## src/rtl/add_sub_exp_align_pipe.sv

```systemverilog
// Two-stage operand alignment for the FPU add/sub path: magnitude compare and swap,
// then right-shift of the smaller mantissa into a {man, G, R, S} field.
module add_sub_exp_align_pipe #(
  parameter int unsigned SIZE_EXP = 8,
  parameter int unsigned SIZE_MAN = 24
) (
  input  logic                  i_clk,
  input  logic                  i_rst_n,
  input  logic                  i_valid,
  output logic                  o_ready,
  input  logic [SIZE_EXP-1:0]   i_exp_a,
  input  logic [SIZE_EXP-1:0]   i_exp_b,
  input  logic [SIZE_MAN-1:0]   i_man_a,
  input  logic [SIZE_MAN-1:0]   i_man_b,
  input  logic                  i_sign_a,
  input  logic                  i_sign_b,
  output logic                  o_valid,
  input  logic                  i_ready,
  output logic [SIZE_EXP-1:0]   o_exp_max,
  output logic [SIZE_MAN-1:0]   o_man_big,
  output logic [SIZE_MAN+2:0]   o_man_small_al,
  output logic                  o_sign_big,
  output logic                  o_sign_small,
  output logic                  o_swap,
  output logic [SIZE_EXP-1:0]   o_exp_diff
);

  localparam int unsigned SIZE_EXT = SIZE_MAN + 3;

  logic                w_a_less;
  logic                w_adv1;
  logic                w_adv2;
  logic                w_acc1;
  logic                w_ld2;

  logic                r_v1;
  logic                r_swap1;
  logic [SIZE_EXP-1:0] r_exp_max1;
  logic [SIZE_EXP-1:0] r_diff1;
  logic [SIZE_MAN-1:0] r_man_big1;
  logic [SIZE_MAN-1:0] r_man_small1;
  logic                r_sign_big1;
  logic                r_sign_small1;

  logic                r_v2;
  logic                r_swap2;
  logic [SIZE_EXP-1:0] r_exp_max2;
  logic [SIZE_EXP-1:0] r_diff2;
  logic [SIZE_MAN-1:0] r_man_big2;
  logic [SIZE_EXT-1:0] r_man_small_al2;
  logic                r_sign_big2;
  logic                r_sign_small2;

  logic [SIZE_EXT-1:0] w_ext;
  logic [SIZE_EXT-1:0] w_shifted;
  logic [SIZE_EXT-1:0] w_lost_mask;
  logic [SIZE_EXT-1:0] w_aligned;
  logic                w_in_range;

  // Equal magnitudes keep A on the big lane.
  assign w_a_less = (i_exp_a < i_exp_b) | ((i_exp_a == i_exp_b) & (i_man_a < i_man_b));

  assign w_adv2  = ~r_v2 | i_ready;
  assign w_adv1  = ~r_v1 | w_adv2;
  assign o_ready = w_adv1;
  assign w_acc1  = i_valid & w_adv1;
  assign w_ld2   = r_v1 & w_adv2;

  always_ff @(posedge i_clk or negedge i_rst_n) begin
    if (!i_rst_n) begin
      r_v1          <= 1'b0;
      r_swap1       <= 1'b0;
      r_exp_max1    <= '0;
      r_diff1       <= '0;
      r_man_big1    <= '0;
      r_man_small1  <= '0;
      r_sign_big1   <= 1'b0;
      r_sign_small1 <= 1'b0;
    end else begin
      if (w_adv1) begin
        r_v1 <= i_valid;
      end
      if (w_acc1) begin
        r_swap1 <= w_a_less;
        if (w_a_less) begin
          r_exp_max1    <= i_exp_b;
          r_diff1       <= i_exp_b - i_exp_a;
          r_man_big1    <= i_man_b;
          r_man_small1  <= i_man_a;
          r_sign_big1   <= i_sign_b;
          r_sign_small1 <= i_sign_a;
        end else begin
          r_exp_max1    <= i_exp_a;
          r_diff1       <= i_exp_a - i_exp_b;
          r_man_big1    <= i_man_a;
          r_man_small1  <= i_man_b;
          r_sign_big1   <= i_sign_a;
          r_sign_small1 <= i_sign_b;
        end
      end
    end
  end

  // Bits shifted past position 0 collapse into the sticky bit.
  assign w_ext       = {r_man_small1, 3'b000};
  assign w_in_range  = 32'(r_diff1) < SIZE_EXT;
  assign w_shifted   = w_ext >> r_diff1;
  assign w_lost_mask = ~({SIZE_EXT{1'b1}} << r_diff1);

  always_comb begin
    w_aligned = {{(SIZE_EXT-1){1'b0}}, |r_man_small1};
    if (w_in_range) begin
      w_aligned = {w_shifted[SIZE_EXT-1:1], w_shifted[0] | (|(w_ext & w_lost_mask))};
    end
  end

  always_ff @(posedge i_clk or negedge i_rst_n) begin
    if (!i_rst_n) begin
      r_v2            <= 1'b0;
      r_swap2         <= 1'b0;
      r_exp_max2      <= '0;
      r_diff2         <= '0;
      r_man_big2      <= '0;
      r_man_small_al2 <= '0;
      r_sign_big2     <= 1'b0;
      r_sign_small2   <= 1'b0;
    end else begin
      if (w_adv2) begin
        r_v2 <= r_v1;
      end
      if (w_ld2) begin
        r_swap2         <= r_swap1;
        r_exp_max2      <= r_exp_max1;
        r_diff2         <= r_diff1;
        r_man_big2      <= r_man_big1;
        r_man_small_al2 <= w_aligned;
        r_sign_big2     <= r_sign_big1;
        r_sign_small2   <= r_sign_small1;
      end
    end
  end

  assign o_valid        = r_v2;
  assign o_swap         = r_swap2;
  assign o_exp_max      = r_exp_max2;
  assign o_exp_diff     = r_diff2;
  assign o_man_big      = r_man_big2;
  assign o_man_small_al = r_man_small_al2;
  assign o_sign_big     = r_sign_big2;
  assign o_sign_small   = r_sign_small2;

endmodule

```

## config.mk

```make
export PLATFORM = ihp-sg13g2
export DESIGN_NAME = add_sub_exp_align_pipe
export DESIGN_NICKNAME = d
export VERILOG_FILES = /design/src/rtl/add_sub_exp_align_pipe.sv
export SDC_FILE = /design/constraint.sdc
export NUM_CORES = 1
export LEC_CHECK = 0
export ABC_CLOCK_PERIOD_IN_PS = 2300
export BUFFER_PORTS_ARGS = -buffer_cell sg13g2_buf_2
export CORE_MARGIN = 20
export CORE_UTILIZATION = 63
export DETAILED_ROUTE_END_ITERATION = 10
export HOLD_SLACK_MARGIN = 0.06
export PLACE_DENSITY_LB_ADDON = 0.2
export SLEW_MARGIN = 10
export SYNTH_ARGS = -nofsm -noshare
export SYNTH_HDL_FRONTEND = slang
export SYNTH_SLANG_ARGS = --single-unit
```

## constraint.sdc

```tcl
create_clock -name i_clk -period 2.3 [get_ports i_clk]
set_input_delay 0.115 -clock i_clk [delete_from_list [all_inputs] [get_ports i_clk]]
set_output_delay 0.115 -clock i_clk [all_outputs]
set_load 0.02 [all_outputs]
```

# Word level (Yosys, flattened, before mapping)
# Cells that the tools add are included.
totals:
  output_inout_bits: 72
  regBits: 139
  wordCells: 44
classes:
  n_eq_ne: 1
  n_addsub: 2
  n_reduce_logical: 2
  bitwise_logic: 11
  n_lt_le_gt_ge: 3
  shifts: 2
  mux: 7
ops:
  columns: ["op", "count"]
  rows:
  - ["$mux W24", 2]
  - ["$and A27 B27 Y27", 1]
  - ["$mux W27", 1]
  - ["$not A27 Y27", 1]
  - ["$reduce_or A27 Y1", 1]
  - ["$shl A27 B8 Y27 const A", 1]
  - ["$shr A27 B8 Y27", 1]
  - ["$lt A24 B24 Y1", 1]
  - ["$reduce_or A24 Y1", 1]
  - ["$mux W8", 2]
  - ["$sub A8 B8 Y8", 2]
  - ["$eq A8 B8 Y1", 1]
  - ["$lt A8 B5 Y1 const B", 1]
  - ["$lt A8 B8 Y1", 1]
  - ["$or A1 B1 Y1", 4]
  - ["$and A1 B1 Y1", 3]
  - ["$mux W1", 2]
  - ["$not A1 Y1", 2]

# Depth between registers and ports, before layout
# Gate-level depths: netlist (run 1).
depth:
  depth_word: 6
  depth_mapped: 13

# Least setup slack after synthesis (run 1)
# Ideal clock, no wire load.
synth_path:
  path_type: "input port to flip-flop"
  start: "input port i_exp_b[5]"
  end: "register r_diff1[6]"
  path_slack_ps: 831
  cell_stages: 12
  arrival_ps: 1347
  path_cell_list: "buf_4 nand2b_2 nor2b_2 nand4_1 nor4_2 and3_1 a221oi_1 buf_4 buf_16 mux2_1 xnor2_1 mux2_1"
synth_between:
  elab_chain_len: 4
synth_lines:
  columns: ["element", "line_no", "source"]
  rows:
  - ["start, declared", "12", "input logic [SIZE_EXP-1:0] i_exp_b,"]
  - ["branches (longest 3 deep; another with $lt A8 B8 Y1)", null, null]
  - ["$mux W8 (*)", "85", "if (w_a_less) begin"]
  - ["end signal, assigned", "87", "r_diff1 <= i_exp_b - i_exp_a;"]
  - ["end signal, assigned", "94", "r_diff1 <= i_exp_a - i_exp_b;"]
  - ["end, declared", "39", "logic [SIZE_EXP-1:0] r_diff1;"]
# Mark *: on every way between the ends.
# A chain may end at the register's enable or synchronous reset.

# Worst setup path after layout (run 1)
layout_path:
  start: "input port i_man_a[1]"
  end: "register r_man_big1[16]"
layout_between:
  elab_chain_len: 4
layout_lines:
  columns: ["element", "line_no", "source"]
  rows:
  - ["start, declared", "13", "input logic [SIZE_MAN-1:0] i_man_a,"]
  - ["$lt A24 B24 Y1", "61", "assign w_a_less = (i_exp_a < i_exp_b) | ((i_exp_a == i_exp_b) & (i_man_a < i_man_b));"]
  - ["$and A1 B1 Y1", "61", null]
  - ["$or A1 B1 Y1", "61", null]
  - ["$mux W24", "85", null]
  - ["end signal, assigned", "88", "r_man_big1 <= i_man_b;"]
  - ["end signal, assigned", "95", "r_man_big1 <= i_man_a;"]
  - ["end, declared", "40", "logic [SIZE_MAN-1:0] r_man_big1;"]
# No other way between the ends.

==> flow_metrics.py, run 1 <==
metrics = {
    "grt": {
        "gr-total-overflow": 0,
        "antenna_found_initial": 0,
        "grt_pass1_vias": 7833,
        "grt_max_degree": 17,
        "track_usage_pct": 11.8,
        "grt_pass1_wl_um": 53600,
    },
    "power": {
        "p_seq_share_pct": 44.9,
        "power.density_mw_per_mm2": 488,
        "p_leak_uw": 0.439,
        "clockPowerShare_pct": 30.8,
        "internal-power_uw": 7190,
        "p_sw_uw": 2370,
        "p_comb_share_pct": 24.3,
        "irDropWorstVdd_mv": 7.74,
        "swShare_pct": 24.8,
    },
    "routing": {
        "drc": 0,
        "routed_wl_um": 34800,
        "viasPerCell": 6.54,
        "drtIter0Drc": 728,
        "wl_per_cell_um": 29.1,
        "drt_pass1_iterations": 5,
        "ant_nets": 0,
        "num_vias": 7825,
    },
    "critical_path": {
        "crit_path_max_fanout": 8,
        "regToRegSetupSlack_ns": 0.57,
        "path_depth": 13,
        "critPathKind": "primary input to flip-flop",
        "critPathTopFamily": "buffers and inverters",
        "ff2ff_path_depth": 9,
        "critPathArrivalTime_ns": 2.55,
        "cpMaxStageDelayCell": "dlygate4sd3_1",
        "rr_startpoint": "r_diff1[0]",
        "r2r-end": "o_man_small_al[2]",
        "slowest_delay_ns": 0.39,
        "cp_cell_sequence": "dlygate4sd3_1, buf_2, inv_1, o21ai_1, nand4_1, a221oi_1, o21ai_1, a221oi_1, buf_4, buf_4, mux2_1, dlygate4sd3_1, mux2_1",
        "worst-path-buf-inv": 6,
        "worst_setup_path_start_kind": "primary input",
        "crit_required_ns": 2.55,
        "crit_path_end_kind": "flip-flop",
    },
    "sta": {
        "fmax_mhz": 436,
        "setup_viol": 0,
        "worst_slew_pin_slew_ns": 0.389,
        "drv_fanout": 1,
        "setup_ws_ns": 0.00768,
        "finalClockSkew_ns": 0.0132,
        "layout_worst_path_cycle_share_pct": 99.7,
        "final-max-slew-violation-count": 0,
        "rsz0062_at_grt": "true",
        "setup_tns_ns": 0,
        "layout_min_cycle_time_ns": 2.29,
        "max_slew_margin_pct": 84.5,
        "hold_viol": 0,
    },
    "yosys": {
        "synthesis.nets": 971,
        "synth_seq_cells": 139,
        "synthCells": 901,
        "synthesis.area_mm2": 0.0155,
        "ys_seq_area_share_pct": 43.9,
        "syn_area_per_cell_um2": 17.2,
        "ys.flop_type": "dfrbpq_1",
        "synth_cell_types": 35,
        "synth-warning-count": 1,
    },
    "placement": {
        "port_buffers": 141,
        "dp.cells": 1067,
        "place_congestion": 0.574,
        "place_ws_ns": 0.285,
        "dpl.hpwl_um": 24600,
    },
    "die": {
        "dieArea_mm2": 0.0388,
        "start_util_pct": 65.5,
        "n_tap_cell": 0,
        "coreArea_mm2": 0.0237,
        "fp.dieH_um": 197,
        "die_width_um": 197,
        "rows": 40,
        "pin_count": 142,
    },
    "clock_tree": {
        "ctsLongestPathBuffers": 3,
        "root_buffer": "buf_8",
        "cts_buffers": 49,
        "clkTransAtPathRegs_ns": 0.03,
        "htree_levels": 5,
        "cts.sinks": 139,
        "cts_tree": "built",
        "clk_latency_ns": 0.38,
    },
    "worst_hold_path": {
        "worstHoldPathCells": 3,
        "hp-class": "primary input to flip-flop",
        "holdPathEnd": "r_exp_max1[6]",
        "hold_start": "i_exp_a[6]",
    },
    "layout": {
        "instances_no_fill": 1196,
        "utilization_pct": 82.7,
        "layout-drive-gt1-share_pct": 18.0,
        "area_growth_pct": 26.2,
        "antenna_cells": 0,
        "fin_nets": 1257,
    },
    "flow_run": {
        "maxCapViolations": 0,
    },
    "status": {
        "status": "complete, but fails checks",
        "violations": "fanout limit",
    },
}
[cell usage in the layout, fill, tap and decap left out, types with 8 or more instances in the layout]
master and count:
mux2_1 175, buf_2 147, dfrbpq_1 139, o21ai_1 93
buf_1 91, nand2_1 79, dlygate4sd3_1 65, inv_1 46
a21oi_1 46, nor2_1 43, buf_8 38, nand2b_1 35
nand3_1 32, nor2b_1 21, a22oi_1 20, nor3_1 18
buf_16 16, xnor2_1 12, nand4_1 10, or2_1 9
a221oi_1 8
[area by class of cell]
class / count / area (µm²)
fillers: 842 / 4100
repair buffers: 312 / 3230
clock buffers: 49 / 1500
flip-flops and latches: 139 / 6810
inverters: 35 / 191
multi-input cells: 650 / 7770
clock inverters: 11 / 59.9
[registers in the layout, summed over array words and instances (netlist names), 8 cells and up]
register        count
o_man_big          24
r_man_big1         24
r_man_small1       24
o_man_small_al     27
o_exp_diff          8
o_exp_max           8
r_diff1             8
r_exp_max1          8
[Yosys cell counts (7+ instances only)]
cell | n | area [µm²]
nand4_1 | 10 | 109
or2_1 | 9 | 81.6
a21oi_1 | 47 | 426
buf_8 | 7 | 165
nor3_1 | 18 | 163
nand3_1 | 32 | 290
nor2b_1 | 21 | 191
xor2_1 | 7 | 102
buf_1 | 60 | 435
mux2_1 | 175 | 3180
xnor2_1 | 12 | 174
nand2_1 | 79 | 573
a221oi_1 | 8 | 116
inv_1 | 35 | 191
nand2b_1 | 35 | 318
o21ai_1 | 93 | 844
a22oi_1 | 20 | 217
dfrbpq_1 | 139 | 6810
nor2_1 | 43 | 312
[worst reg2reg max path: cells and delay by family (launching register included)]
family,cells,stage delay [ns]
AOI/OAI and AO/OA,2,0.22
DFF,1,0.27
muxes,2,0.31
buffers and inverters,3,0.58
and+or+nand+nor,2,0.23
[how the worst max path moves through the flow]
stage / to / slack (ns) / from
2_1_floorplan: r_diff1[6] / 0.83 / i_exp_b[5]
3_3_place_gp: r_man_big1[15] / 0.31 / i_man_b[14]
3_5_place_dp: r_man_small1[12] / 0.29 / i_man_b[14]
4_1_cts: r_man_big1[15] / 0.02 / i_man_a[3]
5_1_grt: r_man_big1[16] / -0.06 / i_man_a[1]
6_report: r_man_big1[16] / 0.008 / i_man_a[1]
[power groups by stage]
stage	Combinational (µW)	Clock, µW	Sequential (µW)
2_1_floorplan	1380	0	4370
3_3_place_gp	2120	0	4300
3_5_place_dp	2150	0	4310
4_1_cts	2260	2960	4290
5_1_grt	2500	3080	4350
6_report	2320	2940	4290
[per-stage QoR]
| step | total power (µW) | hold slack [ns] | cell area (µm²) |
|---|---|---|---|
| floorplan | 5740 | 0.212 | 15500 |
| CTS | 9510 | 0.0606 | 19400 |
| finish | 9550 | 0.0675 | 19600 |
| global placement | 6420 | 0.271 | 16800 |
| detailed placement | 6460 | 0.277 | 16800 |
| global route | 9930 | 0.0599 | 19600 |
[what timing repair did]
item                                   4_1_cts  5_1_grt
hold buffers                                65        0
setup buffers                                0        4
endpoints found under the hold margin       45        0
resized for setup                            0       20
setup endpoints to repair                    0       19
[metal layers]
layer,routed length [µm],part of all wire [%],GRT usage (%)
Metal5,20,0.057,0
Metal2,18300,53,30.6
Metal4,1980,5.7,0.583
Metal3,14500,42,17.6
[logic make-up after synthesis]
kind of cell	synth area share (%)
mux	22.0
flops	43.9
buf+inv	6.03
simple gates	15.5
compound gates	10.8
xor+xnor	1.78
Power figures use the tool's default switching activity.
==> run 2: changes to the inputs <==
--- a/config.mk
+++ b/config.mk
@@ -11,7 +11,7 @@
 export CORE_UTILIZATION = 63
 export DETAILED_ROUTE_END_ITERATION = 10
 export HOLD_SLACK_MARGIN = 0.06
-export PLACE_DENSITY_LB_ADDON = 0.2
+export PLACE_DENSITY_LB_ADDON = 0.1
 export SLEW_MARGIN = 10
 export SYNTH_ARGS = -nofsm -noshare
 export SYNTH_HDL_FRONTEND = slang
==> flow_metrics.py, run 2 (same netlist as run 1, synthesis figures left out) <==
metrics = {
    "status": {
        "status": "complete, but fails checks",
        "violations": "fanout limit",
    },
    "clock_tree": {
        "htree_levels": 5,
        "cts_tree": "built",
        "cts.sinks": 139,
        "root_buffer": "buf_8",
        "cts_buffers": 49,
        "ctsLongestPathBuffers": 3,
        "clk_latency_ns": 0.37,
        "clkTransAtPathRegs_ns": 0.02,
    },
    "die": {
        "die_width_um": 197,
        "n_tap_cell": 0,
        "dieArea_mm2": 0.0388,
        "coreArea_mm2": 0.0237,
        "rows": 40,
        "fp.dieH_um": 197,
        "pin_count": 142,
        "start_util_pct": 65.5,
    },
    "critical_path": {
        "crit_path_start": "i_man_b[15]",
        "r2r-end": "o_man_small_al[0]",
        "critPathKind": "primary input to flip-flop",
        "rr_startpoint": "r_diff1[5]",
        "critPathArrivalTime_ns": 2.53,
        "crit_required_ns": 2.55,
        "ff2ff_path_depth": 10,
        "crit_path_end_kind": "flip-flop",
        "worst_setup_path_start_kind": "primary input",
        "regToRegSetupSlack_ns": 0.55,
        "crit_path_max_fanout": 8,
    },
    "layout": {
        "final_common_cell": "mux2_1",
        "antenna_cells": 0,
        "layout-drive-gt1-share_pct": 17.7,
        "fin_nets": 1263,
        "instances_no_fill": 1202,
        "n_fill_cell": 849,
        "area_growth_pct": 26.4,
        "utilization_pct": 82.9,
        "largest_reg_flops": 27,
        "final_cell_mix": "mux2_1 (175), buf_2 (148), dfrbpq_1 (139)",
    },
    "grt": {
        "track_usage_pct": 12.1,
        "antenna_found_initial": 0,
        "grt_pass1_wl_um": 55000,
        "gr-total-overflow": 0,
        "grt_pass1_vias": 8009,
        "grt_max_degree": 17,
    },
    "routing": {
        "drtIter0Drc": 615,
        "ant_nets": 0,
        "dr_wl_metal3_um": 14300,
        "viasPerCell": 6.62,
        "wl_metal2_um": 18800,
        "dr_wl_metal4_um": 2190,
        "drc": 0,
        "wl_per_cell_um": 29.4,
        "num_vias": 7960,
        "routed_wl_um": 35300,
        "drt_pass1_iterations": 5,
    },
    "power": {
        "p_seq_share_pct": 44.7,
        "p_leak_uw": 0.435,
        "internal-power_uw": 7180,
        "p_sw_uw": 2410,
        "irDropWorstVdd_mv": 6.30,
        "swShare_pct": 25.1,
        "power.density_mw_per_mm2": 489,
        "p_comb_share_pct": 24.3,
        "clockPowerShare_pct": 31.0,
    },
    "sta": {
        "layout_worst_path_cycle_share_pct": 99.2,
        "hold_ws_ns": 0.0765,
        "setup_viol": 0,
        "fmax_mhz": 438,
        "rsz0062_at_grt": "true",
        "final-max-slew-violation-count": 0,
        "layout_min_cycle_time_ns": 2.28,
        "max_slew_margin_pct": 84.2,
        "finalClockSkew_ns": 0.00901,
        "worst_slew_pin_slew_ns": 0.397,
        "drv_fanout": 1,
        "setup_ws_ns": 0.0182,
        "hold_viol": 0,
    },
    "worst_hold_path": {
        "holdPathEnd": "r_man_small1[1]",
        "hold_start": "i_man_b[1]",
        "worstHoldPathCells": 4,
        "hp-class": "primary input to flip-flop",
    },
    "placement": {
        "port_buffers": 141,
        "dpl.hpwl_um": 25700,
        "dp.cells": 1068,
        "place_congestion": 0.581,
        "place_ws_ns": 0.314,
    },
    "flow_run": {
        "maxCapViolations": 0,
    },
}
[run 2: cell types whose count changed in the layout (fill, tap and decap cells not counted), sizes merged]
cell,previous run,this run
dlygate4sd3,65,70
buf,296,297
[run 2: worst max-delay path by stage]
stage | endpoint | slack [ns] | depth (start not counted)
floorplan | r_diff1[6] | 0.83 | 12
global placement | r_exp_max1[3] | 0.38 | 12
detailed placement | r_exp_max1[5] | 0.31 | 12
CTS | r_man_small1[5] | 0.008 | 14
global route | r_man_big1[9] | -0.03 | 14
finish | r_man_big1[9] | 0.02 | 14
[run 2: power by group through the flow]
stage	Clock [µW]	Combinational, µW	Sequential, µW
2_1_floorplan	0	1380	4370
3_3_place_gp	0	2120	4280
3_5_place_dp	0	2170	4300
4_1_cts	2970	2290	4290
5_1_grt	3110	2510	4340
6_report	2970	2330	4290
[run 2: area by class of cell]
cell class                 count  area [µm²]  area share, %
multi-input combinational    650        7780           39.7
sequential                   139        6810           34.7
timing repair buffer         318        3270           16.7
clock buffer                  49        1500           7.67
inverter                      35         191          0.972
clock inverter                11        59.9          0.305
[run 2: repair_timing]
action,CTS,global route
endpoints found under the setup margin,0,16
gates resized for setup,0,12
hold buffers,70,0
setup buffers,0,4
endpoints found under the hold margin,53,0
[run 2: per-layer routing]
layer   share of wire, %  GRT usage (%)  up-vias
Metal1                 -              -     3863
Metal4               6.2          0.618        8
Metal5             0.082              0        -
Metal3                41           17.1      374
Metal2                53           32.5     3715
[run 2: metrics by stage]
| step | setup TNS (ns) | power (µW) | cell area (µm²) |
|---|---|---|---|
| 6_report | 0 | 9590 | 19600 |
| 5_1_grt | -0.131 | 9950 | 19600 |
| 4_1_cts | 0 | 9540 | 19500 |
| 3_5_place_dp | 0 | 6470 | 16800 |
| 3_3_place_gp | 0 | 6410 | 16800 |
| 2_1_floorplan | 0 | 5740 | 15500 |
[run 2: critical path: stages]
cell	delay, ns
dlygate4sd3_1	0.37
buf_2	0.12
xor2_1	0.12
nor3_2	0.10
nand4_1	0.19
a21oi_2	0.11
o21ai_1	0.08
a221oi_1	0.22
buf_2	0.17
buf_4	0.14
buf_4	0.12
mux2_1	0.16
dlygate4sd3_1	0.39
mux2_1	0.12
==> run 3: changes to the inputs <==
--- a/config.mk
+++ b/config.mk
@@ -11,8 +11,10 @@
 export CORE_UTILIZATION = 63
 export DETAILED_ROUTE_END_ITERATION = 10
 export HOLD_SLACK_MARGIN = 0.06
+export MAX_ROUTING_LAYER = Metal4
 export PLACE_DENSITY_LB_ADDON = 0.1
 export SLEW_MARGIN = 10
 export SYNTH_ARGS = -nofsm -noshare
 export SYNTH_HDL_FRONTEND = slang
 export SYNTH_SLANG_ARGS = --single-unit
+export TNS_END_PERCENT = 30
==> flow_metrics.py, run 3 (same netlist as run 1, synthesis figures left out) <==
metrics = {
    "sta": {
        "drv_fanout": 1,
        "layout_min_cycle_time_ns": 2.29,
        "final-max-slew-violation-count": 0,
        "max_slew_margin_pct": 84.1,
        "hold_ws_ns": 0.0817,
        "worst_slew_pin_slew_ns": 0.398,
        "rsz0062_at_grt": "true",
        "finalClockSkew_ns": 0.00930,
        "layout_worst_path_cycle_share_pct": 99.5,
        "setup_viol": 0,
        "hold_viol": 0,
        "fmax_mhz": 437,
    },
    "layout": {
        "fin_nets": 1264,
        "n_fill_cell": 846,
        "final_common_cell": "mux2_1",
        "multi_input_area_mm2": 0.00778,
        "antenna_cells": 0,
        "final-seq-area_mm2": 0.00681,
        "final_cell_mix": "mux2_1 (175), buf_2 (148), dfrbpq_1 (139)",
        "largest_reg_flops": 27,
        "layout-drive-gt1-share_pct": 17.7,
        "area_growth_pct": 26.5,
        "utilization_pct": 82.9,
    },
    "die": {
        "coreArea_mm2": 0.0237,
        "start_util_pct": 65.5,
        "dieArea_mm2": 0.0388,
        "n_tap_cell": 0,
        "fp.dieH_um": 197,
        "pin_count": 142,
        "die_width_um": 197,
        "rows": 40,
    },
    "worst_hold_path": {
        "hold_start": "i_man_b[1]",
        "worstHoldPathCells": 4,
        "hp-class": "primary input to flip-flop",
        "holdPathEnd": "r_man_small1[1]",
    },
    "placement": {
        "place_congestion": 0.727,
        "dpl.hpwl_um": 25700,
        "port_buffers": 141,
    },
    "critical_path": {
        "crit_required_ns": 2.55,
        "crit_path_max_fanout": 8,
        "worst_setup_path_start_kind": "primary input",
        "regToRegSetupSlack_ns": 0.57,
        "r2r-end": "o_man_small_al[0]",
        "crit_path_end_kind": "flip-flop",
        "critPathKind": "primary input to flip-flop",
        "rr_startpoint": "r_diff1[5]",
        "ff2ff_path_depth": 10,
        "critPathArrivalTime_ns": 2.54,
    },
    "routing": {
        "dr_wl_metal3_um": 14400,
        "drtIter0Drc": 691,
        "ant_nets": 0,
        "drt_pass1_iterations": 5,
        "num_vias": 8054,
        "dr_wl_metal4_um": 2120,
        "viasPerCell": 6.69,
        "drc": 0,
        "wl_metal2_um": 19000,
        "wl_per_cell_um": 29.5,
        "routed_wl_um": 35500,
    },
    "status": {
        "violations": "fanout limit",
        "status": "complete, but fails checks",
    },
    "flow_run": {
        "maxCapViolations": 0,
    },
    "clock_tree": {
        "cts_buffers": 49,
        "clk_latency_ns": 0.37,
        "ctsLongestPathBuffers": 3,
        "htree_levels": 5,
        "cts.sinks": 139,
        "root_buffer": "buf_8",
        "clkTransAtPathRegs_ns": 0.02,
        "cts_tree": "built",
    },
    "grt": {
        "gr-total-overflow": 0,
        "grt_pass1_wl_um": 55200,
        "grt_pass1_vias": 8039,
        "grt_max_degree": 17,
        "track_usage_pct": 16.8,
        "antenna_found_initial": 0,
    },
    "power": {
        "power.density_mw_per_mm2": 489,
        "irDropWorstVdd_mv": 6.29,
        "p_leak_uw": 0.436,
    },
}
-- run 3: cell count changes in the layout (fill, tap and decap cells not counted) --
cell | previous run | this run
buf_4 | 3 | 4
buf_8 | 35 | 34
dlygate4sd3_1 | 70 | 71
-- run 3: layer usage --
layer,part of all wire [%],GRT usage (%),vias up
Metal3,41,17.0,377
Metal2,53,32.7,3804
Metal4,6.0,0.572,0
Metal1,-,-,3873
Metal5,0,-,-
-- run 3: repair_timing --
item	4_1_cts	5_1_grt
setup buffers	0	4
hold endpoints to repair	53	1
gates resized for setup	0	11
endpoints found under the setup margin	0	16
hold buffers	70	1
-- run 3: worst max-delay path: stages --
cell	delay, ns
dlygate4sd3_1	0.36
buf_2	0.09
inv_1	0.06
a22oi_1	0.11
nand4_1	0.12
a221oi_1	0.25
o21ai_1	0.11
a221oi_1	0.21
buf_2	0.16
buf_4	0.14
buf_4	0.12
mux2_1	0.16
dlygate4sd3_1	0.39
mux2_1	0.13
-- run 3: through the flow --
step / TNS, ns / cells / setup slack [ns] / power, µW / area, µm²
final: 0 / 1203 / 0.0125 / 9590 / 19600
after global routing: -0.155 / 1203 / -0.0346 / 9950 / 19600
after CTS: 0 / 1198 / 0.00812 / 9540 / 19500
after detailed placement: 0 / 1068 / 0.314 / 6470 / 16800
after global placement: 0 / 1066 / 0.379 / 6410 / 16800
after floorplan: 0 / 901 / 0.831 / 5740 / 15500
-- run 3: report_power, final --
group	switching, µW	total [µW]	internal (µW)
registers	282	4290	4010
logic	1230	2330	1100
clock network	898	2970	2070
-- run 3: how the worst max path moves through the flow --
stage | start | endpoint | slack, ns | depth (start not counted)
global route | i_man_a[10] | r_man_big1[9] | -0.03 | 14
detailed placement | i_man_b[14] | r_exp_max1[5] | 0.31 | 12
finish | i_man_a[3] | r_man_big1[9] | 0.01 | 14
CTS | i_man_b[11] | r_man_small1[5] | 0.008 | 14
global placement | i_man_b[14] | r_exp_max1[3] | 0.38 | 12
floorplan | i_exp_b[5] | r_diff1[6] | 0.83 | 12
-- run 3: layout make-up --
class,instances,share of cell area [%]
clock inverters,11,0.305
repair buffers,319,16.7
inverters,35,0.971
multi-input cells,650,39.6
flip-flops and latches,139,34.7
clock buffers,49,7.67
